### config.mk
export PLATFORM = ihp-sg13g2
export DESIGN_NAME = slurm16_load_store_responder
export DESIGN_NICKNAME = d
export VERILOG_FILES = /design/src/rtl/slurm16_lsu_pkg.sv /design/src/rtl/slurm16_bus_timeout_counter.sv /design/src/rtl/slurm16_load_store_responder.sv
export SDC_FILE = /design/constraint.sdc
export NUM_CORES = 1
export LEC_CHECK = 0
export BUFFER_PORTS_ARGS = -buffer_cell sg13g2_buf_2
export CORE_MARGIN = 22
export CORE_UTILIZATION = 25
export CTS_BUF_LIST = sg13g2_buf_4 sg13g2_buf_8
export DETAILED_ROUTE_END_ITERATION = 7
export MAX_ROUTING_LAYER = Metal4
export PLACE_DENSITY_LB_ADDON = 0.15
export SYNTH_ARGS = -nofsm -noshare
export SYNTH_HDL_FRONTEND = slang
export SYNTH_HIERARCHICAL = 1
export SYNTH_SLANG_ARGS = --single-unit
### constraint.sdc
create_clock -name CLK -period 2.48 [get_ports CLK]
set_input_delay 0.124 -clock CLK [delete_from_list [all_inputs] [get_ports CLK]]
set_output_delay 0.124 -clock CLK [all_outputs]
set_load 0.005 [all_outputs]
### src/rtl/slurm16_lsu_pkg.sv
// Shared encodings for the slurm16 load/store responder: FSM states, request ops,
// timeout defaults and small op-decoding helpers.
package slurm16_lsu_pkg;

  typedef enum logic [1:0] {
    ST_IDLE = 2'd0,
    ST_BUS  = 2'd1,
    ST_DONE = 2'd2
  } lsu_state_t;

  typedef enum logic [1:0] {
    OP_MEM_RD = 2'd0,
    OP_MEM_WR = 2'd1,
    OP_IO_RD  = 2'd2,
    OP_IO_WR  = 2'd3
  } lsu_op_t;

  localparam int unsigned LSU_DEFAULT_TIMEOUT_CYCLES = 255;

  // A timed-out read returns every data bit set to this value.
  localparam logic LSU_TIMEOUT_RD_FILL = 1'b1;

  function automatic logic op_is_write(input lsu_op_t op);
    return (op == OP_MEM_WR) || (op == OP_IO_WR);
  endfunction

  function automatic logic op_is_io(input lsu_op_t op);
    return (op == OP_IO_RD) || (op == OP_IO_WR);
  endfunction

endpackage

### src/rtl/slurm16_bus_timeout_counter.sv
// Bus-wait counter for the load/store responder; built only with SLURM16_BUS_TIMEOUT_EN.
// expired is high in the BUS cycle that would bring the wait count to TIMEOUT_CYCLES.
module slurm16_bus_timeout_counter #(
  parameter int unsigned TIMEOUT_CYCLES = 255,
  parameter int unsigned TIMEOUT_BITS   = 8
) (
  input  logic CLK,
  input  logic RSTb,
  input  logic clear,
  input  logic count_en,
  output logic expired
);

  localparam logic [TIMEOUT_BITS-1:0] LAST_COUNT = TIMEOUT_BITS'(TIMEOUT_CYCLES - 1);

  logic [TIMEOUT_BITS-1:0] count_r;

  // Count ack-less bus cycles; saturates at the last count so it never wraps.
  always_ff @(posedge CLK or negedge RSTb) begin
    if (!RSTb) begin
      count_r <= {TIMEOUT_BITS{1'b0}};
    end else if (clear) begin
      count_r <= {TIMEOUT_BITS{1'b0}};
    end else if (count_en && (count_r != LAST_COUNT)) begin
      count_r <= count_r + TIMEOUT_BITS'(1);
    end
  end

  assign expired = count_en && (count_r == LAST_COUNT);

endmodule

### src/rtl/slurm16_load_store_responder.sv
// slurm16 load/store responder: runs one execute-stage memory or port request on the
// shared req/ack bus and stalls until it completes. SLURM16_BUS_TIMEOUT_EN adds a wait timeout.
module slurm16_load_store_responder
  import slurm16_lsu_pkg::*;
#(
  parameter int unsigned BITS           = 16,
  parameter int unsigned ADDRESS_BITS   = 16,
  parameter int unsigned TIMEOUT_CYCLES = LSU_DEFAULT_TIMEOUT_CYCLES,
  parameter int unsigned TIMEOUT_BITS   = 8
) (
  input  logic                    CLK,
  input  logic                    RSTb,
  input  logic                    load_memory,
  input  logic                    store_memory,
  input  logic [ADDRESS_BITS-1:0] load_store_address,
  input  logic [BITS-1:0]         memory_out,
  input  logic                    port_rd,
  input  logic                    port_wr,
  input  logic [ADDRESS_BITS-1:0] port_address,
  input  logic [BITS-1:0]         port_out,
  output logic                    stall,
  output logic [BITS-1:0]         rd_data,
  output logic                    rd_valid,
  output logic                    bus_req,
  output logic                    bus_we,
  output logic                    bus_io,
  output logic [ADDRESS_BITS-1:0] bus_addr,
  output logic [BITS-1:0]         bus_wdata,
  input  logic                    bus_ack,
  input  logic [BITS-1:0]         bus_rdata,
  output logic                    bus_error
);

  lsu_state_t              state_r;
  lsu_op_t                 sel_op_s;
  logic [ADDRESS_BITS-1:0] sel_addr_s;
  logic [BITS-1:0]         sel_wdata_s;
  logic                    any_req_s;
  logic                    bus_req_r;
  logic                    bus_we_r;
  logic                    bus_io_r;
  logic [ADDRESS_BITS-1:0] bus_addr_r;
  logic [BITS-1:0]         bus_wdata_r;
  logic [BITS-1:0]         rd_data_r;
  logic                    rd_valid_r;

  assign any_req_s = store_memory | load_memory | port_wr | port_rd;

  // Pick one request; lower-priority requests in the same cycle are dropped.
  always_comb begin
    sel_op_s    = OP_MEM_RD;
    sel_addr_s  = load_store_address;
    sel_wdata_s = memory_out;
    if (store_memory) begin
      sel_op_s = OP_MEM_WR;
    end else if (load_memory) begin
      sel_op_s = OP_MEM_RD;
    end else if (port_wr) begin
      sel_op_s    = OP_IO_WR;
      sel_addr_s  = port_address;
      sel_wdata_s = port_out;
    end else if (port_rd) begin
      sel_op_s    = OP_IO_RD;
      sel_addr_s  = port_address;
      sel_wdata_s = port_out;
    end else begin
      sel_op_s = OP_MEM_RD;
    end
  end

`ifdef SLURM16_BUS_TIMEOUT_EN
  logic timeout_s;
  logic bus_error_r;

  slurm16_bus_timeout_counter #(
    .TIMEOUT_CYCLES (TIMEOUT_CYCLES),
    .TIMEOUT_BITS   (TIMEOUT_BITS)
  ) u_timeout (
    .CLK      (CLK),
    .RSTb     (RSTb),
    .clear    (state_r != ST_BUS),
    .count_en ((state_r == ST_BUS) && !bus_ack),
    .expired  (timeout_s)
  );

  // Error pulse lands in the DONE cycle that follows a timed-out BUS cycle.
  always_ff @(posedge CLK or negedge RSTb) begin
    if (!RSTb) begin
      bus_error_r <= 1'b0;
    end else begin
      bus_error_r <= timeout_s;
    end
  end

  assign bus_error = bus_error_r;
`else
  logic unused_timeout_cfg_s;
  assign unused_timeout_cfg_s = ^{TIMEOUT_CYCLES, TIMEOUT_BITS};
  assign bus_error = 1'b0;
`endif

  // Request FSM: latch in IDLE, hold the bus in BUS, retire in DONE.
  always_ff @(posedge CLK or negedge RSTb) begin
    if (!RSTb) begin
      state_r     <= ST_IDLE;
      bus_req_r   <= 1'b0;
      bus_we_r    <= 1'b0;
      bus_io_r    <= 1'b0;
      bus_addr_r  <= {ADDRESS_BITS{1'b0}};
      bus_wdata_r <= {BITS{1'b0}};
      rd_data_r   <= {BITS{1'b0}};
      rd_valid_r  <= 1'b0;
    end else begin
      case (state_r)
        ST_IDLE: begin
          rd_valid_r <= 1'b0;
          if (any_req_s) begin
            state_r     <= ST_BUS;
            bus_req_r   <= 1'b1;
            bus_we_r    <= op_is_write(sel_op_s);
            bus_io_r    <= op_is_io(sel_op_s);
            bus_addr_r  <= sel_addr_s;
            bus_wdata_r <= sel_wdata_s;
          end else begin
            state_r <= ST_IDLE;
          end
        end
        ST_BUS: begin
          if (bus_ack) begin
            state_r   <= ST_DONE;
            bus_req_r <= 1'b0;
            if (!bus_we_r) begin
              rd_data_r  <= bus_rdata;
              rd_valid_r <= 1'b1;
            end
          end
`ifdef SLURM16_BUS_TIMEOUT_EN
          else if (timeout_s) begin
            state_r   <= ST_DONE;
            bus_req_r <= 1'b0;
            if (!bus_we_r) begin
              rd_data_r  <= {BITS{LSU_TIMEOUT_RD_FILL}};
              rd_valid_r <= 1'b1;
            end
          end
`endif
          else begin
            state_r <= ST_BUS;
          end
        end
        // Requests seen here belong to the instruction that is retiring now.
        ST_DONE: begin
          rd_valid_r <= 1'b0;
          state_r    <= ST_IDLE;
        end
        default: begin
          state_r    <= ST_IDLE;
          bus_req_r  <= 1'b0;
          rd_valid_r <= 1'b0;
        end
      endcase
    end
  end

  assign stall     = (state_r == ST_BUS) || ((state_r == ST_IDLE) && any_req_s);
  assign bus_req   = bus_req_r;
  assign bus_we    = bus_we_r;
  assign bus_io    = bus_io_r;
  assign bus_addr  = bus_addr_r;
  assign bus_wdata = bus_wdata_r;
  assign rd_data   = rd_data_r;
  assign rd_valid  = rd_valid_r;

endmodule

==> impl_metrics.yaml, run 1 <==
status:
  status: "completed"
power:
  p_leak_nw: 763
  power_density_mw_per_mm2: 530
  p_comb_frac: 0.296
  seqPwrFrac: 0.599
  pwr-share-clk: 0.105
  ir_drop_uv: 2750
  p_switching_mw: 0.741
  swShare: 0.237
  p_int_mw: 2.38
logic_synthesis:
  synth_area_leader_cell: "dfrbpq_1"
  yosysTopAreaCellShare: 0.587
  ys_top_cells_by_area: "dfrbpq_1 (59%), a221oi_1 (10%), inv_1 (8.1%), nor3_1 (6.4%), mux2_1 (4.0%)"
  synth_area_sq_mm: 0.00451
  synth_most_common_cell: "inv_1"
  yosysWarnings: 3
  syn_nets: 324
  seq_area_frac_synth: 0.587
  synth_cells: 237
  ys_seq_elements: 54
  syn_avg_cell_area_sq_um: 19.0
  synth_ff_type: "dfrbpq_1"
  ys_types: 20
  synthTopCellsByCount: "inv_1 (67), dfrbpq_1 (54), a221oi_1 (32), nor3_1 (32), mux2_1 (10)"
sta:
  hold_ws_ns: 0.0496
  finalSetupViolCount: 0
  rsz0062_at_grt: "false"
  period_share: 0.503
  hold_viol_final: 0
  worst_pin_slew_ns: 0.306
  drv_fanout: 0
  finClkSkew_ns: 0.00785
  slew_viol_final: 0
  tns_ns: 0
  min_period_ns: 1.25
  timing.fmax_ghz: 0.802
  maxSlewHeadroom: 0.878
clock_network:
  clock_sinks: 54
  path_clk_slew_ns: 0.05
  clock_path_buffers: 2
  h-tree-depth: 3
  post_cts_resized: 0
  clk-insertion-delay-late_ns: 0.24
  post-cts-setup-buffer-count: 0
  hold_buffers: 0
  cts_root_buffer: "buf_4"
  cts_tree: "built"
  cts-buffers-inserted: 9
route:
  dr.pass1.iters: 4
  ant_nets: 0
  drt_wl_total_um: 12100
  drtIter0Drc: 80
  post-route-drc-count: 0
  dr_total_vias: 2044
  routedWlPerCell_um: 30.4
  avgViaCountPerCell: 5.14
die:
  tap_cells: 0
  rows: 35
  start_util: 0.254
  io_pins: 141
  die_y_um: 178
  die_width_um: 178
  core_sq_mm: 0.0177
  dieArea_sq_mm: 0.0318
grt:
  grt_pass1_wl_um: 17500
  grt_pass1_vias: 2476
  grt.total_usage: 0.0715
  grt_overflow: 0
  antenna_found_initial: 0
  grt_max_degree: 9
critical_path:
  crit_arrival_ns: 1.35
  worst_setup_path_end_kind: "register"
  cp_max_fo: 8
  cp_data_required_time_ns: 2.59
  crit_type: "register to register"
  startpoint_type: "register"
hold_path:
  hold_path.class: "input pin to register"
layout:
  drive_gt1_frac: 0.402
  final_core_util: 0.332
  antennaDiodeCount: 0
  area_growth_pct: 30.6
  nets: 485
placed_design:
  place_congestion: 0.666
  dp_hpwl_um: 10300
  portBuffers: 139
run:
  max_cap_viol_count: 0
[routing by layer]
layer,routed length (um),part of all wire,GRT usage,vias to the layer above
Metal1,-,-,-,1159
Metal2,6600,0.54,0.128,875
Metal3,5490,0.45,0.0829,10
Metal4,26,0.0021,0,0
Metal5,0,0,-,-
[area by class of cell]
class | count | area (sq um)
tie cells | 1 | 7.26
flip-flops and latches | 54 | 2650
multi-input cells | 99 | 1270
fillers | 1201 | 11800
repair buffers | 166 | 1460
clock buffers | 9 | 131
clock inverters | 2 | 10.9
inverters | 67 | 365
[layout by cell type (no fill, tap or decap)]
master,count
a21o_1,4
a221oi_1,32
a22oi_1,1
buf_1,27
buf_2,139
buf_4,9
dfrbpq_1,54
inv_1,69
mux2_1,10
mux2_2,7
nand2b_2,1
nor2_1,4
nor2b_1,1
nor3_1,32
nor3_2,2
nor4_1,1
o21ai_1,1
or2_1,1
or2_2,2
tielo,1
[worst max-delay path, stage by stage (launching register included)]
cell      delay [ns]
dfrbpq_1        0.22
or2_2           0.19
nor3_2          0.20
buf_1           0.21
buf_1           0.19
a221oi_1        0.10
[metrics by stage]
step	total power, mW	instances	setup WS, ns	cell area [sq um]
after floorplan	2.36	237	1.48	4510
after global placement	2.85	387	1.20	5750
after detailed placement	2.85	387	1.13	5750
after CTS	3.19	398	1.19	5890
after global routing	3.33	398	1.08	5890
final	3.12	398	1.23	5890
[kinds of logic after synthesis]
logic type,share of synthesized area
AO/OA/AOI/OAI,0.119
buffers and inverters,0.129
flip-flops,0.587
multiplexers,0.0712
other,0.00161
AND/OR/NAND/NOR,0.0926
[state kept, by name, indices dropped and copies added, names as in the netlist]
| name | cells |
|---|---|
| state_r | 2 |
| bus_addr | 16 |
| bus_req | 1 |
| bus_io | 1 |
| rd_valid | 1 |
| bus_we | 1 |
| rd_data | 16 |
| bus_wdata | 16 |
[worst paths after layout]
check                                      from  slack, ns                        to  cells past startpoint
hold / removal                          bus_ack       0.05      state_r[0]$_DFF_PN0_                      2
min in group asynchronous                  RSTb       0.11  bus_wdata[0]$_DFFE_PN0P_                      1
max in group asynchronous                  RSTb       1.65  bus_wdata[5]$_DFFE_PN0P_                      4
setup / recovery           state_r[0]$_DFF_PN0_       1.23   bus_addr[1]$_DFFE_PN0P_                      5
hold reg to reg             bus_req$_DFFE_PN0P_       0.30       bus_req$_DFFE_PN0P_                      2
setup reg to reg           state_r[0]$_DFF_PN0_       1.23   bus_addr[1]$_DFFE_PN0P_                      5
[power by group through the flow]
stage                     clock network [mW]  registers, mW  logic [mW]
after CTS                              0.349           1.88       0.965
after floorplan                            0           1.88       0.487
after global placement                     0           1.89       0.958
final                                  0.327           1.87       0.925
after global routing                   0.379           1.90        1.05
after detailed placement                   0           1.89       0.964
(Power assumes the default switching activity.)
==> inputs of run 2 (changes only) <==
clock period = 1.2 ns   (was 2.48 ns; I/O delays follow)
==> run 2 against run 1 <==
Effect of this change:
- design area grew 17%
- flip-flop and latch count is the same
- utilization grew 5.8 points
- die area is the same
- sequential share of layout area shrank 6.7 points
- clock power grew 110%
- register-to-register slack lost 1.1 ns
- clock skew shrank 0.0019 ns
- first-iteration DRC count shrank 2.5%
- via count grew 14%
- routed wire length grew 8.0%
- worst setup slack lost 1.1 ns
- critical endpoint is now bus_wdata[6]$_DFFE_PN0P_
- largest cell class unchanged
==> impl_metrics.yaml, run 2 (synthesis gave the netlist of run 1 again) <==
power:
  power_density_mw_per_mm2: 961
  power_mw: 6.65
  p_leak_nw: 719
  ir_drop_uv: 7110
clock_network:
  cts_tree: "built"
  clock_path_buffers: 2
  clk-insertion-delay-late_ns: 0.24
  post-cts-setup-buffer-count: 0
  cts_root_buffer: "buf_4"
  path_clk_slew_ns: 0.05
  h-tree-depth: 3
  cts-buffers-inserted: 9
  clock_sinks: 54
placed_design:
  place_congestion: 0.660
  dp_hpwl_um: 10300
  dp.cells: 396
  dpl-instance-area_sq_mm: 0.00584
  portBuffers: 139
grt:
  grtUsagemetal3: 0.0902
  grt_overflow: 0
  grt_util_metal4: 0
  busiest_layer: "Metal2"
  grt_max_degree: 9
  antenna_found_initial: 0
  grt.total_usage: 0.0759
  grt_use_metal2: 0.133
  grt_pass1_vias: 2618
  grt_pass1_wl_um: 18700
route:
  post-route-drc-count: 0
  drtIter0Drc: 78
  avgViaCountPerCell: 5.04
  dr_total_vias: 2337
  routedWlPerCell_um: 28.2
  dr.pass1.iters: 4
  drt_wl_total_um: 13100
  ant_nets: 0
sta:
  period_share: 0.882
  slew_viol_final: 0
  finClkSkew_ns: 0.00599
  maxSlewHeadroom: 0.905
  worst_pin_slew_ns: 0.239
  hold_viol_final: 0
  rsz0062_at_grt: "false"
  tns_ns: 0
  drv_fanout: 0
  timing.fmax_ghz: 0.945
  min_period_ns: 1.06
  finalSetupViolCount: 0
layout:
  final_core_util: 0.390
  antennaDiodeCount: 0
  final_cells: 464
  final_common_cell: "buf_2"
  final_area_sq_mm: 0.00692
  register_area_sq_mm: 0.00265
  num-fill-cells: 1137
  area_growth_pct: 53.4
  nets: 551
  multiInputGateArea_sq_mm: 0.00127
  final_cell_mix: "buf_2 (145), inv_1 (69), dlygate4sd3_1 (57)"
  drive_gt1_frac: 0.364
critical_path:
  startpoint_type: "register"
  crit_type: "register to register"
  cp_data_required_time_ns: 1.31
  crit_arrival_ns: 1.17
  worst_setup_path_end_kind: "register"
  cp_max_fo: 8
  r2r_slack_ns: 0.14
die:
  io_pins: 141
  die_y_um: 178
  tap_cells: 0
  rows: 35
  die_width_um: 178
  start_util: 0.254
  dieArea_sq_mm: 0.0318
  core_sq_mm: 0.0177
run:
  max_cap_viol_count: 0
status:
  status: "completed"
hold_path:
  hold_path.class: "input pin to register"
[run 2: final timing paths]
kind | from | end | depth (start not counted)
max reg2reg | state_r[1]$_DFF_PN0_ | bus_wdata[6]$_DFFE_PN0P_ | 5
min | memory_out[1] | bus_wdata[1]$_DFFE_PN0P_ | 3
min in group asynchronous | RSTb | rd_data[15]$_DFFE_PN0P_ | 1
min reg2reg | bus_wdata[1]$_DFFE_PN0P_ | bus_wdata[1]$_DFFE_PN0P_ | 2
max | state_r[1]$_DFF_PN0_ | bus_wdata[6]$_DFFE_PN0P_ | 5
max in group asynchronous | RSTb | rd_data[11]$_DFFE_PN0P_ | 3
[run 2: final cells by class]
| type | count | area share |
|---|---|---|
| multi-input combinational | 99 | 0.184 |
| tie | 1 | 0.00105 |
| timing repair buffer | 232 | 0.359 |
| clock inverter | 2 | 0.00157 |
| inverter | 67 | 0.0527 |
| sequential | 54 | 0.382 |
| clock buffer | 9 | 0.0189 |
[run 2: what timing repair did]
action	4_1_cts	5_1_grt
endpoints found under the setup margin	0	7
hold buffers	34	23
gates resized for setup	0	1
hold endpoints to repair	33	23
[run 2: metal layers]
layer   routed length [um]  up-vias  share of wire
Metal4                 118        0         0.0090
Metal1                   -     1295              -
Metal5                   0        -              0
Metal2                7180     1015           0.55
Metal3                5790       27           0.44
[run 2: worst max-delay path, stage by stage (launching register included)]
cell      delay, ns
dfrbpq_1       0.21
or2_2          0.18
nor3_2         0.11
buf_2          0.16
buf_1          0.18
a221oi_1       0.10
[run 2: where the power goes]
group          total (mW)  switching [mW]  internal, mW
Combinational        2.12           0.919          1.20
Sequential           3.85           0.265          3.59
Clock               0.678           0.395         0.282
[run 2: per-stage QoR]
stage               setup WS [ns]  hold WS [ns]
finish                      0.141        0.0223
global route               0.0281    0.00000527
CTS                        0.0188     0.0000561
detailed placement         0.0434         0.239
global placement            0.142         0.240
floorplan                   0.203         0.141
==> inputs of run 3 (changes only) <==
CORE_UTILIZATION = 45   (was 25)
==> run 3 against run 2 <==
Effect of this change:
- hold slack lost 0.0099 ns
- cell count shrank 8.0%
- via count decreased by 3.6%
- register-to-register slack lost 0.04 ns
- flip-flop and latch count unchanged
- clock power fell by 5.5%
- first-iteration DRC count grew 83%
- clock-buffer cell count unchanged
- total power decreased by 2.2%
- non-clock buffer count decreased by 37
- routed wire length down 13%
- sequential power about the same
- largest power group unchanged
==> impl_metrics.yaml, run 3 (synthesis gave the netlist of run 1 again) <==
status:
  status: "completed"
hold_path:
  hold_path.class: "input pin to register"
  min_path_cells: 3
sta:
  slew_viol_final: 0
  hold_viol_final: 0
  tns_ns: 0
  timing.fmax_ghz: 0.912
  period_share: 0.914
  finClkSkew_ns: 0.00611
  drv_fanout: 0
  min_period_ns: 1.10
  maxSlewHeadroom: 0.910
  worst_pin_slew_ns: 0.225
  rsz0062_at_grt: "false"
  finalSetupViolCount: 0
route:
  dr.pass1.iters: 4
  routedWlPerCell_um: 26.6
  drtIter0Drc: 143
  avgViaCountPerCell: 5.28
  ant_nets: 0
  drt_wl_total_um: 11400
  post-route-drc-count: 0
  dr_total_vias: 2253
power:
  p_leak_nw: 256
  ir_drop_uv: 13300
  power_density_mw_per_mm2: 1030
placed_design:
  portBuffers: 139
  place_congestion: 0.709
  dp.cells: 393
  dp_hpwl_um: 9440
  dpl-instance-area_sq_mm: 0.00580
critical_path:
  crit_chain: "or2_2 -> a21o_1 -> buf_1 -> a221oi_1"
  crit_slowest_cell: "dfrbpq_1"
  crit_type: "register to register"
  cp_max_fo: 8
  cp_num_cells: 4
  crit_buf_inv: 1
  reg2regPathDepth: 4
  worst_setup_path_end_kind: "register"
  cp_data_required_time_ns: 1.28
  startpoint_type: "register"
  crit_family: "compound AO/OA/AOI/OAI gates"
  cpPeakStageDelay_ns: 0.22
  crit_arrival_ns: 1.17
grt:
  grt_pass1_wl_um: 16900
  grt_max_degree: 9
  grt_pass1_vias: 2464
  antenna_found_initial: 0
  grt_overflow: 0
  grt.total_usage: 0.104
clock_network:
  path_clk_slew_ns: 0.05
  h-tree-depth: 3
  clk-insertion-delay-late_ns: 0.23
  clock_sinks: 54
  clock_path_buffers: 2
  cts_root_buffer: "buf_4"
  cts_tree: "built"
  cts-buffers-inserted: 9
layout:
  drive_gt1_frac: 0.389
  num-fill-cells: 522
  final_cell_mix: "buf_2 (145), inv_1 (69), dfrbpq_1 (54)"
  final_common_cell: "buf_2"
  antennaDiodeCount: 0
  final_area_sq_mm: 0.00632
  nets: 514
  area_growth_pct: 40.2
  final_cells: 427
die:
  rows: 26
  start_util: 0.460
  die_y_um: 144
  dieArea_sq_mm: 0.0208
  io_pins: 141
  die_width_um: 144
  tap_cells: 0
  core_sq_mm: 0.00981
run:
  max_cap_viol_count: 0
-- run 3: layout make-up --
type | count | area [sq um] | share of cell area
tie cells | 1 | 7.26 | 0.00115
multi-input cells | 99 | 1270 | 0.202
inverters | 67 | 365 | 0.0577
flip-flops and latches | 54 | 2650 | 0.419
repair buffers | 195 | 1890 | 0.299
clock inverters | 2 | 10.9 | 0.00172
clock buffers | 9 | 131 | 0.0207
-- run 3: through the flow --
step	utilization	hold WS (ns)	worst slack [ns]	power, mW
detailed placement	0.591	0.221	0.0731	5.88
finish	0.644	0.0124	0.103	6.51
global route	0.644	0.000950	0.00564	6.88
CTS	0.631	0.0000439	0.0584	6.56
floorplan	-	0.141	0.203	4.88
global placement	0.591	0.233	0.130	5.84
-- run 3: power by group --
| part | switching (mW) | internal, mW |
|---|---|---|
| Clock | 0.359 | 0.282 |
| Sequential | 0.273 | 3.59 |
| Combinational | 0.895 | 1.11 |
| Total | 1.53 | 4.98 |
-- run 3: final timing paths --
| path | startpoint | slack [ns] | endpoint |
|---|---|---|---|
| max | state_r[0]$_DFF_PN0_ | 0.10 | bus_wdata[14]$_DFFE_PN0P_ |
| min | port_address[6] | 0.01 | bus_addr[6]$_DFFE_PN0P_ |
| max reg2reg | state_r[0]$_DFF_PN0_ | 0.10 | bus_wdata[14]$_DFFE_PN0P_ |
| min reg2reg | bus_req$_DFFE_PN0P_ | 0.30 | bus_req$_DFFE_PN0P_ |
| max in group asynchronous | RSTb | 0.71 | rd_data[15]$_DFFE_PN0P_ |
| min in group asynchronous | RSTb | 0.04 | bus_wdata[4]$_DFFE_PN0P_ |
-- run 3: repair_timing --
item,4_1_cts,5_1_grt
hold endpoints to repair,15,8
setup endpoints to repair,0,8
hold buffers,15,8
gates resized for setup,0,1
setup buffers,0,0
-- run 3: worst min-delay path: cells and delay by family --
family / cells / cell delay [ns]
AOI/OAI and AO/OA: 1 / 0.05
buffers and inverters: 2 / 0.09
-- run 3: metal layers --
layer | GRT usage | wire, um | vias to the layer above
Metal5 | - | 0 | -
Metal1 | - | - | 1219
Metal2 | 0.193 | 6220 | 984
Metal4 | 0.00442 | 324 | 0
Metal3 | 0.112 | 4830 | 50
